$ cat src/rtl/fp16_pkg.sv
// ---------------------------------------------------------------------------
// fp16_pkg
//   Shared fp16 definitions for the dot-product accumulator: field widths,
//   exponent bias, the largest finite magnitude, field-extract helpers and
//   the accumulator FSM state encoding.
//   fp16 layout: sign[15], exp[14:10] (bias 15), frac[9:0].
// ---------------------------------------------------------------------------
package fp16_pkg;

   localparam int          FP16_EXP_W   = 5;
   localparam int          FP16_FRAC_W  = 10;
   localparam int          FP16_BIAS    = 15;
   localparam logic [14:0] FP16_MAX_FIN = 15'h7BFF;

   typedef enum logic [2:0] {
      ST_WAIT,
      ST_ALIGN,
      ST_ADD,
      ST_NORM,
      ST_OUT
   } state_e;

   function automatic logic fp16_sign(input logic [15:0] x);
      return x[15];
   endfunction

   function automatic logic [FP16_EXP_W-1:0] fp16_exp(input logic [15:0] x);
      return x[14:10];
   endfunction

   function automatic logic [FP16_FRAC_W-1:0] fp16_frac(input logic [15:0] x);
      return x[9:0];
   endfunction

   // exp==0 encodes zero; subnormals are flushed to zero as well.
   function automatic logic fp16_is_zero(input logic [15:0] x);
      return (x[14:10] == '0);
   endfunction

endpackage

$ cat src/rtl/fp16_lzc.sv
// ---------------------------------------------------------------------------
// fp16_lzc
//   Combinational leading-zero counter. Counts zeros from the MSB of data_i
//   down to the first set bit; an all-zero input returns W.
// Ports:
//   data_i   in   W    word to scan
//   count_o  out  CW   number of leading zeros (0..W)
// ---------------------------------------------------------------------------
module fp16_lzc #(
   parameter int W  = 15,
   parameter int CW = $clog2(W + 1)
) (
   input  logic [W-1:0]  data_i,
   output logic [CW-1:0] count_o
);

   // NOTE: the output is assigned a default before the loop, so every path
   // drives it and no latch is inferred.
   always_comb begin
      count_o = CW'(W);
      // Scanning upward lets the highest set bit overwrite lower ones.
      for (int i = 0; i < W; i++) begin
         if (data_i[i]) count_o = CW'(W - 1 - i);
      end
   end

endmodule

$ cat src/rtl/fp16_dot_acc.sv
// ---------------------------------------------------------------------------
// fp16_dot_acc
//   Sums a packet of fp16 products (closed by in_last_i) through a four-step
//   ALIGN/ADD/NORM datapath and returns one fp16 sum plus the element count
//   per packet. One product is accepted every four cycles.
//   Build option: define FP16_DOT_ACC_RNE_EN for round-to-nearest-even;
//   otherwise results are truncated (round toward zero).
// Ports:
//   clk          in   1      clock, rising edge
//   rst_n        in   1      synchronous active-low reset
//   in_valid_i   in   1      product valid
//   in_ready_o   out  1      product can be accepted (state WAIT)
//   in_data_i    in   16     fp16 product
//   in_last_i    in   1      final product of a packet
//   out_valid_o  out  1      result valid
//   out_ready_i  in   1      consumer accepts result
//   out_sum_o    out  16     fp16 packet sum
//   out_count_o  out  CNT_W  products in the packet (saturating)
// ---------------------------------------------------------------------------
module fp16_dot_acc
   import fp16_pkg::*;
#(
   parameter int CNT_W = 8,
   parameter int GRD_W = 3
) (
   input  logic             clk,
   input  logic             rst_n,
   input  logic             in_valid_i,
   output logic             in_ready_o,
   input  logic [15:0]      in_data_i,
   input  logic             in_last_i,
   output logic             out_valid_o,
   input  logic             out_ready_i,
   output logic [15:0]      out_sum_o,
   output logic [CNT_W-1:0] out_count_o
);

   localparam int MW  = 11 + GRD_W;       // hidden bit + frac + guard bits
   localparam int SW  = MW + 1;           // sum with carry-out
   localparam int LZW = $clog2(SW + 1);
   localparam int EW  = 8;                // signed working exponent

   state_e           state_q;
   logic             in_ready_q;
   logic             out_valid_q;
   logic [15:0]      out_sum_q;
   logic [CNT_W-1:0] out_count_q;
   logic [15:0]      acc_q;
   logic [CNT_W-1:0] cnt_q;

   logic [15:0]      in_data_q;
   logic             in_last_q;
   logic             a_sign_q;
   logic             b_sign_q;
   logic [4:0]       a_exp_q;
   logic [MW-1:0]    a_man_q;
   logic [MW-1:0]    b_man_q;
   logic [SW-1:0]    sum_q;

   // ------------------------------------------------------------------
   // ALIGN: order operands by magnitude, shift the smaller one right.
   // ------------------------------------------------------------------
   logic [14:0]   x_mag;
   logic [14:0]   y_mag;
   logic          swap;
   logic [15:0]   op_a;
   logic [15:0]   op_b;
   logic [4:0]    exp_diff;
   logic [MW-1:0] a_man_d;
   logic [MW-1:0] b_man_raw;
   logic [MW-1:0] b_man_d;

   always_comb begin
      x_mag     = fp16_is_zero(acc_q)     ? '0 : acc_q[14:0];
      y_mag     = fp16_is_zero(in_data_q) ? '0 : in_data_q[14:0];
      swap      = (y_mag > x_mag);
      op_a      = swap ? {fp16_sign(in_data_q), y_mag} : {fp16_sign(acc_q), x_mag};
      op_b      = swap ? {fp16_sign(acc_q), x_mag} : {fp16_sign(in_data_q), y_mag};
      a_man_d   = (op_a[14:0] == '0) ? '0 : {1'b1, fp16_frac(op_a), {GRD_W{1'b0}}};
      b_man_raw = (op_b[14:0] == '0) ? '0 : {1'b1, fp16_frac(op_b), {GRD_W{1'b0}}};
      exp_diff  = fp16_exp(op_a) - fp16_exp(op_b);
      if (32'(exp_diff) >= MW) begin
         // Everything falls off the end; only the sticky bit survives.
         b_man_d = {{(MW-1){1'b0}}, |b_man_raw};
      end else begin
         b_man_d    = b_man_raw >> exp_diff;
         b_man_d[0] = b_man_d[0] | (|(b_man_raw & ~({MW{1'b1}} << exp_diff)));
      end
   end

   // ------------------------------------------------------------------
   // NORM: normalise, round, then clamp to zero / max finite.
   // ------------------------------------------------------------------
   logic [LZW-1:0]       lzc;
   logic [SW-1:0]        sum_shl;
   logic [MW-1:0]        norm_man;
   logic signed [EW-1:0] norm_exp;
   logic signed [EW-1:0] res_exp;
   logic                 rnd_up;
   logic [11:0]          rnd_man;
   logic [15:0]          res_d;
   logic [CNT_W-1:0]     cnt_inc;

   fp16_lzc #(
      .W  (SW),
      .CW (LZW)
   ) u_lzc (
      .data_i  (sum_q),
      .count_o (lzc)
   );

   always_comb begin
      // Shifting so the leading one lands in the carry position covers both
      // cases: lzc=0 (carry-out) folds bit 0 into sticky, lzc>0 shifts in zeros.
      sum_shl  = sum_q << lzc;
      norm_man = {sum_shl[SW-1:2], sum_shl[1] | sum_shl[0]};
      norm_exp = EW'(a_exp_q) + EW'(1) - EW'(lzc);
`ifdef FP16_DOT_ACC_RNE_EN
      rnd_up   = norm_man[GRD_W-1] & ((|norm_man[GRD_W-2:0]) | norm_man[GRD_W]);
`else
      rnd_up   = 1'b0;
`endif
      rnd_man  = {1'b0, norm_man[MW-1:GRD_W]} + 12'(rnd_up);
      res_exp  = rnd_man[11] ? norm_exp + EW'(1) : norm_exp;
      if (sum_q == '0 || res_exp <= 0) begin
         res_d = 16'h0000;
      end else if (res_exp >= 31) begin
         res_d = {a_sign_q, FP16_MAX_FIN};
      end else begin
         res_d = {a_sign_q, res_exp[4:0], (rnd_man[11] ? rnd_man[10:1] : rnd_man[9:0])};
      end
      cnt_inc = (&cnt_q) ? cnt_q : cnt_q + 1'b1;
   end

   // ------------------------------------------------------------------
   // Control FSM and architectural state.
   // ------------------------------------------------------------------
   // NOTE: sequential state uses non-blocking assignments so every register
   // samples pre-edge values regardless of statement order.
   always_ff @(posedge clk) begin
      if (!rst_n) begin
         state_q     <= ST_WAIT;
         in_ready_q  <= 1'b1;
         out_valid_q <= 1'b0;
         out_sum_q   <= '0;
         out_count_q <= '0;
         acc_q       <= '0;
         cnt_q       <= '0;
      end else begin
         case (state_q)
            ST_WAIT: begin
               if (in_valid_i) begin
                  state_q    <= ST_ALIGN;
                  in_ready_q <= 1'b0;
               end
            end
            ST_ALIGN: state_q <= ST_ADD;
            ST_ADD:   state_q <= ST_NORM;
            ST_NORM: begin
               acc_q <= res_d;
               cnt_q <= cnt_inc;
               if (in_last_q) begin
                  state_q     <= ST_OUT;
                  out_valid_q <= 1'b1;
                  out_sum_q   <= res_d;
                  out_count_q <= cnt_inc;
               end else begin
                  state_q    <= ST_WAIT;
                  in_ready_q <= 1'b1;
               end
            end
            ST_OUT: begin
               if (out_ready_i) begin
                  state_q     <= ST_WAIT;
                  in_ready_q  <= 1'b1;
                  out_valid_q <= 1'b0;
                  acc_q       <= '0;
                  cnt_q       <= '0;
               end
            end
            default: begin
               state_q    <= ST_WAIT;
               in_ready_q <= 1'b1;
            end
         endcase
      end
   end

   // NOTE: the staging registers below carry no reset; each is written in the
   // state before the one that reads it, so stale contents are never used.
   always_ff @(posedge clk) begin
      if (state_q == ST_WAIT && in_valid_i) begin
         in_data_q <= in_data_i;
         in_last_q <= in_last_i;
      end
      if (state_q == ST_ALIGN) begin
         a_sign_q <= fp16_sign(op_a);
         b_sign_q <= fp16_sign(op_b);
         a_exp_q  <= fp16_exp(op_a);
         a_man_q  <= a_man_d;
         b_man_q  <= b_man_d;
      end
      if (state_q == ST_ADD) begin
         // |A| >= |B| after ALIGN, so the difference never goes negative.
         sum_q <= (a_sign_q == b_sign_q) ? ({1'b0, a_man_q} + {1'b0, b_man_q})
                                         : ({1'b0, a_man_q} - {1'b0, b_man_q});
      end
   end

   assign in_ready_o  = in_ready_q;
   assign out_valid_o = out_valid_q;
   assign out_sum_o   = out_sum_q;
   assign out_count_o = out_count_q;

endmodule

$ cat config.mk
export PLATFORM = asap7
export DESIGN_NAME = fp16_dot_acc
export DESIGN_NICKNAME = d
export VERILOG_FILES = /design/src/rtl/fp16_pkg.sv /design/src/rtl/fp16_lzc.sv /design/src/rtl/fp16_dot_acc.sv
export SDC_FILE = /design/constraint.sdc
export NUM_CORES = 1
export LEC_CHECK = 0
export ABC_AREA = 1
export BUFFER_PORTS_ARGS = -buffer_cell BUFx3_ASAP7_75t_R
export CORE_UTILIZATION = 67
export CORNER = WC
export CTS_BUF_LIST = BUFx16f_ASAP7_75t_R
export CTS_CLUSTER_DIAMETER = 8
export CTS_CLUSTER_SIZE = 20
export DETAILED_ROUTE_END_ITERATION = 12
export GPL_TIMING_DRIVEN = 0
export PLACE_DENSITY_LB_ADDON = 0.1
export SETUP_SLACK_MARGIN = 10.0
export SYNTH_ARGS = -nofsm -noshare
export SYNTH_HDL_FRONTEND = slang
export SYNTH_SLANG_ARGS = --single-unit
$ cat constraint.sdc
# times in ps, capacitances in fF
create_clock -name clk -period 2690 [get_ports clk]
set_input_delay 672.5 -clock clk [delete_from_list [all_inputs] [get_ports clk]]
set_output_delay 672.5 -clock clk [all_outputs]
set_load 1 [all_outputs]
==> out/summary.txt, run 1 <==
CTS tree - built
postcts setup bufs - 0
Cell Area, Placed - 135.8 um2
fin util - 75.59%
wl on M2 - 956 um
FF/Latch Area - 34.12 um2
routability congestion estimate - 0.6212
hold_ws - 78.92 ps
Multi-input gate area - 82.44 um2
Core Area - 190.4 um2
routed wl M3 - 1262 um
clock root buffer - BUFx16f
busiest grt layer - M2
M4 wire length - 225 um
Power Total - 0.3572 mW
# fillers - 1028
largest net degree at the start of global routing - 17
Max-slew headroom - 56.27%
hold buffers post-CTS - 0
CTS clk-pin slew, worst paths - 17 ps
DR iter-0 viols - 216
synthesized area - 128.8 um2
clock skew - 7.366 ps
DRT Wirelength - 2491 um
first-pass GRT wire length - 4017 um
vias in the first global route - 8489
shortest period the worst path allows - 1059 ps
GRT M3 Usage - 26.08%
clock net sink count - 117
M4 Use GR - 2.075%
post-DP HPWL - 1998 um
most common cell after layout, fill and taps aside - INVx1
period utilization - 39.38%
Synth area leaders - DFFHQNx1, NAND2x1, NOR2x1, AO21x1, OAI21x1
Worst-Skew Late Latency - 82 ps
Sum Neg Setup Slack - 0 ps
Synthesis Warnings - 1
Yosys reg bits - 117
most frequent cells in the layout - INVx1, NAND2x1, NOR2x1, DFFHQNx1, AO21x1
IO Pins - 47
PostCTS Resize Cnt - 0
initial core utilization - 67.67%
ys async rst share - 0%
syn avg cell area - 0.1129 um2
Lkg Pwr - 1788 nW
Top FF cell, synth - DFFHQNx1
Setup Viol. Count Final - 0
# port buffers - 46
Peak supply drop - 0.9822 mV
Worst-Margin Slew - 139.9 ps
worst setup path class - reg -> reg
Arrival @ worst endpoint - 1127 ps
Critical Path Sink Type - flip-flop
Final Hold Viols - 0
Worst Path Required - 2758 ps
status - complete, no violations
post-synthesis sequential area ratio - 26.49%
f_max - 943.9 MHz
Pins Over Slew Limit - 0
clk buf depth - 2
H-tree depth - 4
net count after synthesis - 1169
Max-cap violations - 0
layout cell share with drive strength beyond 1 - 26.09%
P per Cell Area - 2482 nW/um2
Final #Nets - 1234
HP Class - reg -> reg
overall routing resource usage - 12.39%
TritonCTS Buffers - 17
row count - 51
die height - 15.87 um
DRT Pass-1 Iters - 4
vias - 9422
Worst Path Max Fanout - 10
DIE AREA - 251.7 um2
Critical Path Source Type - flip-flop
worst slack, placed - 1647 ps
vias per cell - 7.132
drt drc - 0
biggest area consumer among synthesized cells - DFFHQNx1
R2R Setup Slk - 1631 ps
ant diodes - 0
Distinct cells, synth - 38
Congestion Overflow GR - 0
placed insts - 1289
DRT antenna net count - 0
top-area cell type share of the netlist area - 26.49%
Area growth, synth to finish - 11.70%
Worst Slack Setup Final - 1631 ps
Syn Inst Count - 1141
RSZ-0062 raised after global routing - no
M2 Use GR - 29.16%
fin cells - 1321
drt wl/cell - 1.886 um
Chip Width - 15.87 um
final instance area - 143.9 um2
final cells by class:
class,instances,area share [%]
Clock inverter,13,1.378
Buffer,55,3.192
Inverter,171,5.330
Clock buffer,19,4.235
Timing Repair Buffer,46,2.797
Multi-Input combinational cell,798,57.29
Tap cell,102,2.067
Sequential cell,117,23.71
cell families (layout without fill, tap and decap cells):
logic type	Yosys count	count (layout)	share of synthesized area, %
compound gates	353	353	29.18
xor+xnor	34	34	4.233
simple gates	401	401	29.17
fa+ha+maj	10	10	1.415
buf+inv	226	304	9.519
flops	117	117	26.49
routing by layer:
layer	vias to the layer above	part of all wire [%]
M7	-	0
M6	0	0
M5	2	1.9
M4	47	9.0
M3	506	51
M2	5073	38
M1	3794	-
Yosys cell counts, drive strengths merged (13+ instances only):
cell type and instances:
OR3 13, AND2 47, OAI22 14, OAI21 76
AO21 113, DFFHQN 117, NOR2 136, XOR2 30
INV 171, AOI21 64, AND3 30, NAND2 145
OA21 65, BUF 55
power by group:
| group | switching, mW | internal [mW] |
|---|---|---|
| clock | 0.0224 | 0.0402 |
| combinational | 0.128 | 0.0959 |
| sequential | 0.00951 | 0.0590 |
worst paths after layout:
path	start	end	cells after the start
max	sum_q[2]$_DFFE_PP_	acc_q[11]$_SDFFE_PN0P_	23
min	out_valid_o$_SDFFE_PN0P_	out_valid_o$_SDFFE_PN0P_	1
max reg2reg	sum_q[2]$_DFFE_PP_	acc_q[11]$_SDFFE_PN0P_	23
min reg2reg	out_valid_o$_SDFFE_PN0P_	out_valid_o$_SDFFE_PN0P_	1
sequential cells by signal, summed over array words and instances, names as in the netlist, 3 cells and up:
register,cells
a_exp_q,5
state_q,3
in_data_q,16
a_man_q,11
acc_q,16
cnt_q,8
out_sum_o,16
sum_q,15
b_man_q,14
out_count_o,8
critical path, stage by stage, from the launching register on:
cell and delay [ps]:
DFFHQNx1 103, INVx1 31, AO21x1 29, AO21x1 27, AO21x1 27, AO21x1 29
AOI21x1 16, NOR2x1 22, NOR2x1 17, AO21x1 33, BUFx2 49, BUFx2 61
OR3x1 57, FAx1 51, FAx1 101, INVx1 29, NOR2x1 27, INVx1 15
OR4x1 61, OAI21x1 69, INVx1 84, OA21x2 55, NAND2x1 23, AOI21x1 20
Power figures use the tool's default switching activity.
==> inputs of run 2 (changes only) <==
--- a/config.mk
+++ b/config.mk
@@ -7,7 +7,7 @@
 export LEC_CHECK = 0
 export ABC_AREA = 1
 export BUFFER_PORTS_ARGS = -buffer_cell BUFx3_ASAP7_75t_R
-export CORE_UTILIZATION = 67
+export CORE_UTILIZATION = 63
 export CORNER = WC
 export CTS_BUF_LIST = BUFx16f_ASAP7_75t_R
 export CTS_CLUSTER_DIAMETER = 8
==> constraint.sdc (replaced) <==
# times in ps, capacitances in fF
create_clock -name clk -period 1010 [get_ports clk]
set_input_delay 252.5 -clock clk [delete_from_list [all_inputs] [get_ports clk]]
set_output_delay 252.5 -clock clk [all_outputs]
set_load 1 [all_outputs]
==> out/summary.txt, run 2 (synthesis results as in run 1) <==
Max-cap violations - 0
Worst Path Max Fanout - 18
Sum Neg Setup Slack - 0 ps
clk buf depth - 2
ant diodes - 0
initial core utilization - 64.36%
Crit Reg-Reg Endpoint - out_sum_o[7]$_SDFFE_PN0P_
Final #Nets - 1239
DR iter-0 viols - 191
status - complete, no violations
layout cell share with drive strength beyond 1 - 26.51%
die height - 16.30 um
H-tree depth - 4
vias per cell - 6.996
IO Pins - 47
CTS clk-pin slew, worst paths - 16 ps
Worst-Margin Slew - 141.7 ps
first-pass GRT wire length - 4095 um
overall routing resource usage - 11.84%
Chip Width - 16.30 um
# port buffers - 46
HP Class - reg -> reg
worst hold start - out_valid_o$_SDFFE_PN0P_
DRT antenna net count - 0
drt drc - 0
R2R Setup Slk - 55 ps
fin util - 71.78%
Reg2Reg Depth - 22
Area growth, synth to finish - 11.53%
Worst Path Required - 1071 ps
clock net sink count - 117
RR Startpoint - sum_q[0]$_DFFE_PP_
vias in the first global route - 8518
DRT Wirelength - 2494 um
drt wl/cell - 1.881 um
Worst Slack Setup Final - 54.82 ps
Final Hold Viols - 0
period utilization - 94.57%
Worst-Skew Late Latency - 84 ps
largest net degree at the start of global routing - 17
shortest period the worst path allows - 955.2 ps
Core Area - 200.2 um2
post-DP HPWL - 2026 um
CTS tree - built
Critical Path Source Type - flip-flop
Peak supply drop - 2.738 mV
Hold Path End - out_valid_o$_SDFFE_PN0P_
Congestion Overflow GR - 0
Cell Area, Placed - 135.9 um2
clock skew - 8.550 ps
Pins Over Slew Limit - 0
DIE AREA - 265.7 um2
worst slack, placed - -34.53 ps
final instance area - 143.7 um2
row count - 52
vias - 9277
most common cell after layout, fill and taps aside - INVx1
worst setup path class - reg -> reg
most frequent cells in the layout - INVx1, NAND2x1, NOR2x1, DFFHQNx1, AO21x1
clock root buffer - BUFx16f
TritonCTS Buffers - 17
RSZ-0062 raised after global routing - no
DRT Pass-1 Iters - 4
Setup Viol. Count Final - 0
Lkg Pwr - 1790 nW
Arrival @ worst endpoint - 1016 ps
f_max - 1047 MHz
P per Cell Area - 6627 nW/um2
Max-slew headroom - 55.70%
worst hold stages - 1
Critical Path Sink Type - flip-flop
routability congestion estimate - 0.6016
-- run 2: cell types whose count changed in the layout (fill, tap and decap cells not counted) --
cell	before	now
BUFx3	48	49
INVx1	166	163
CKINVDCx6p67	2	0
INVx2	3	6
BUFx2	45	49
-- run 2: how the worst max path moves through the flow --
stage	cells after the start	from	slack [ps]	to
after CTS	23	sum_q[0]$_DFFE_PP_	13	out_sum_o[7]$_SDFFE_PN0P_
after floorplan	22	sum_q[2]$_DFFE_PP_	43	out_sum_o[12]$_SDFFE_PN0P_
after global routing	22	sum_q[0]$_DFFE_PP_	12	out_sum_o[7]$_SDFFE_PN0P_
after detailed placement	23	sum_q[2]$_DFFE_PP_	-35	acc_q[11]$_SDFFE_PN0P_
after global placement	23	sum_q[2]$_DFFE_PP_	-36	acc_q[11]$_SDFFE_PN0P_
final	22	sum_q[0]$_DFFE_PP_	55	out_sum_o[7]$_SDFFE_PN0P_
-- run 2: final cells by class --
class | count | area, um2
fill | 1139 | 56.48
inverter | 171 | 7.698
timing repair buffer | 52 | 4.476
tap | 104 | 3.033
buffer | 54 | 4.520
clock inverter | 11 | 1.298
clock buffer | 19 | 6.094
sequential | 117 | 34.12
multi-input combinational | 798 | 82.44
-- run 2: routing by layer --
layer	global-route usage [%]	routed length, um	up-vias
M6	0	0	0
M4	2.223	177	53
M5	2.538	48	0
M2	27.62	1005	5020
M3	24.88	1263	403
M7	0	0	-
M1	-	-	3801
-- run 2: through the flow --
stage	power, mW	std cells	hold WS (ps)
after floorplan	0.7159	1141	75.03
after global placement	0.7774	1291	77.50
after detailed placement	0.7823	1291	79.23
after CTS	0.9537	1327	79.34
after global routing	0.9909	1326	82.50
final	0.9521	1326	78.21
-- run 2: worst max-delay path: stages (launching register included) --
cell and delay [ps]:
DFFHQNx1 90, INVx2 31, AO21x1 32, AO21x1 27, AO21x1 27, AO21x1 30, AOI21x1 17, NOR2x1 22
NOR2x1 17, AO21x1 33, BUFx2 65, OR3x1 67, FAx1 55, FAx1 91, BUFx2 44, NOR2x1 16
AND3x1 38, AO21x1 33, BUFx2 55, AOI211x1 34, NAND3x1 46, AO21x1 35, AND2x2 28
-- run 2: what timing repair did --
item | 4_1_cts | 5_1_grt
gates resized for setup | 2 | 0
setup buffers | 6 | 0
hold buffers | 0 | 0
endpoints found under the setup margin | 12 | 21
pin swaps | 3 | 1
-- run 2: where the power goes --
part           internal, mW  switching, mW  leakage, nW
Sequential            0.157         0.0250          328
Combinational         0.262          0.344         1310
Clock                 0.105         0.0567          153
Total                 0.525          0.426         1790
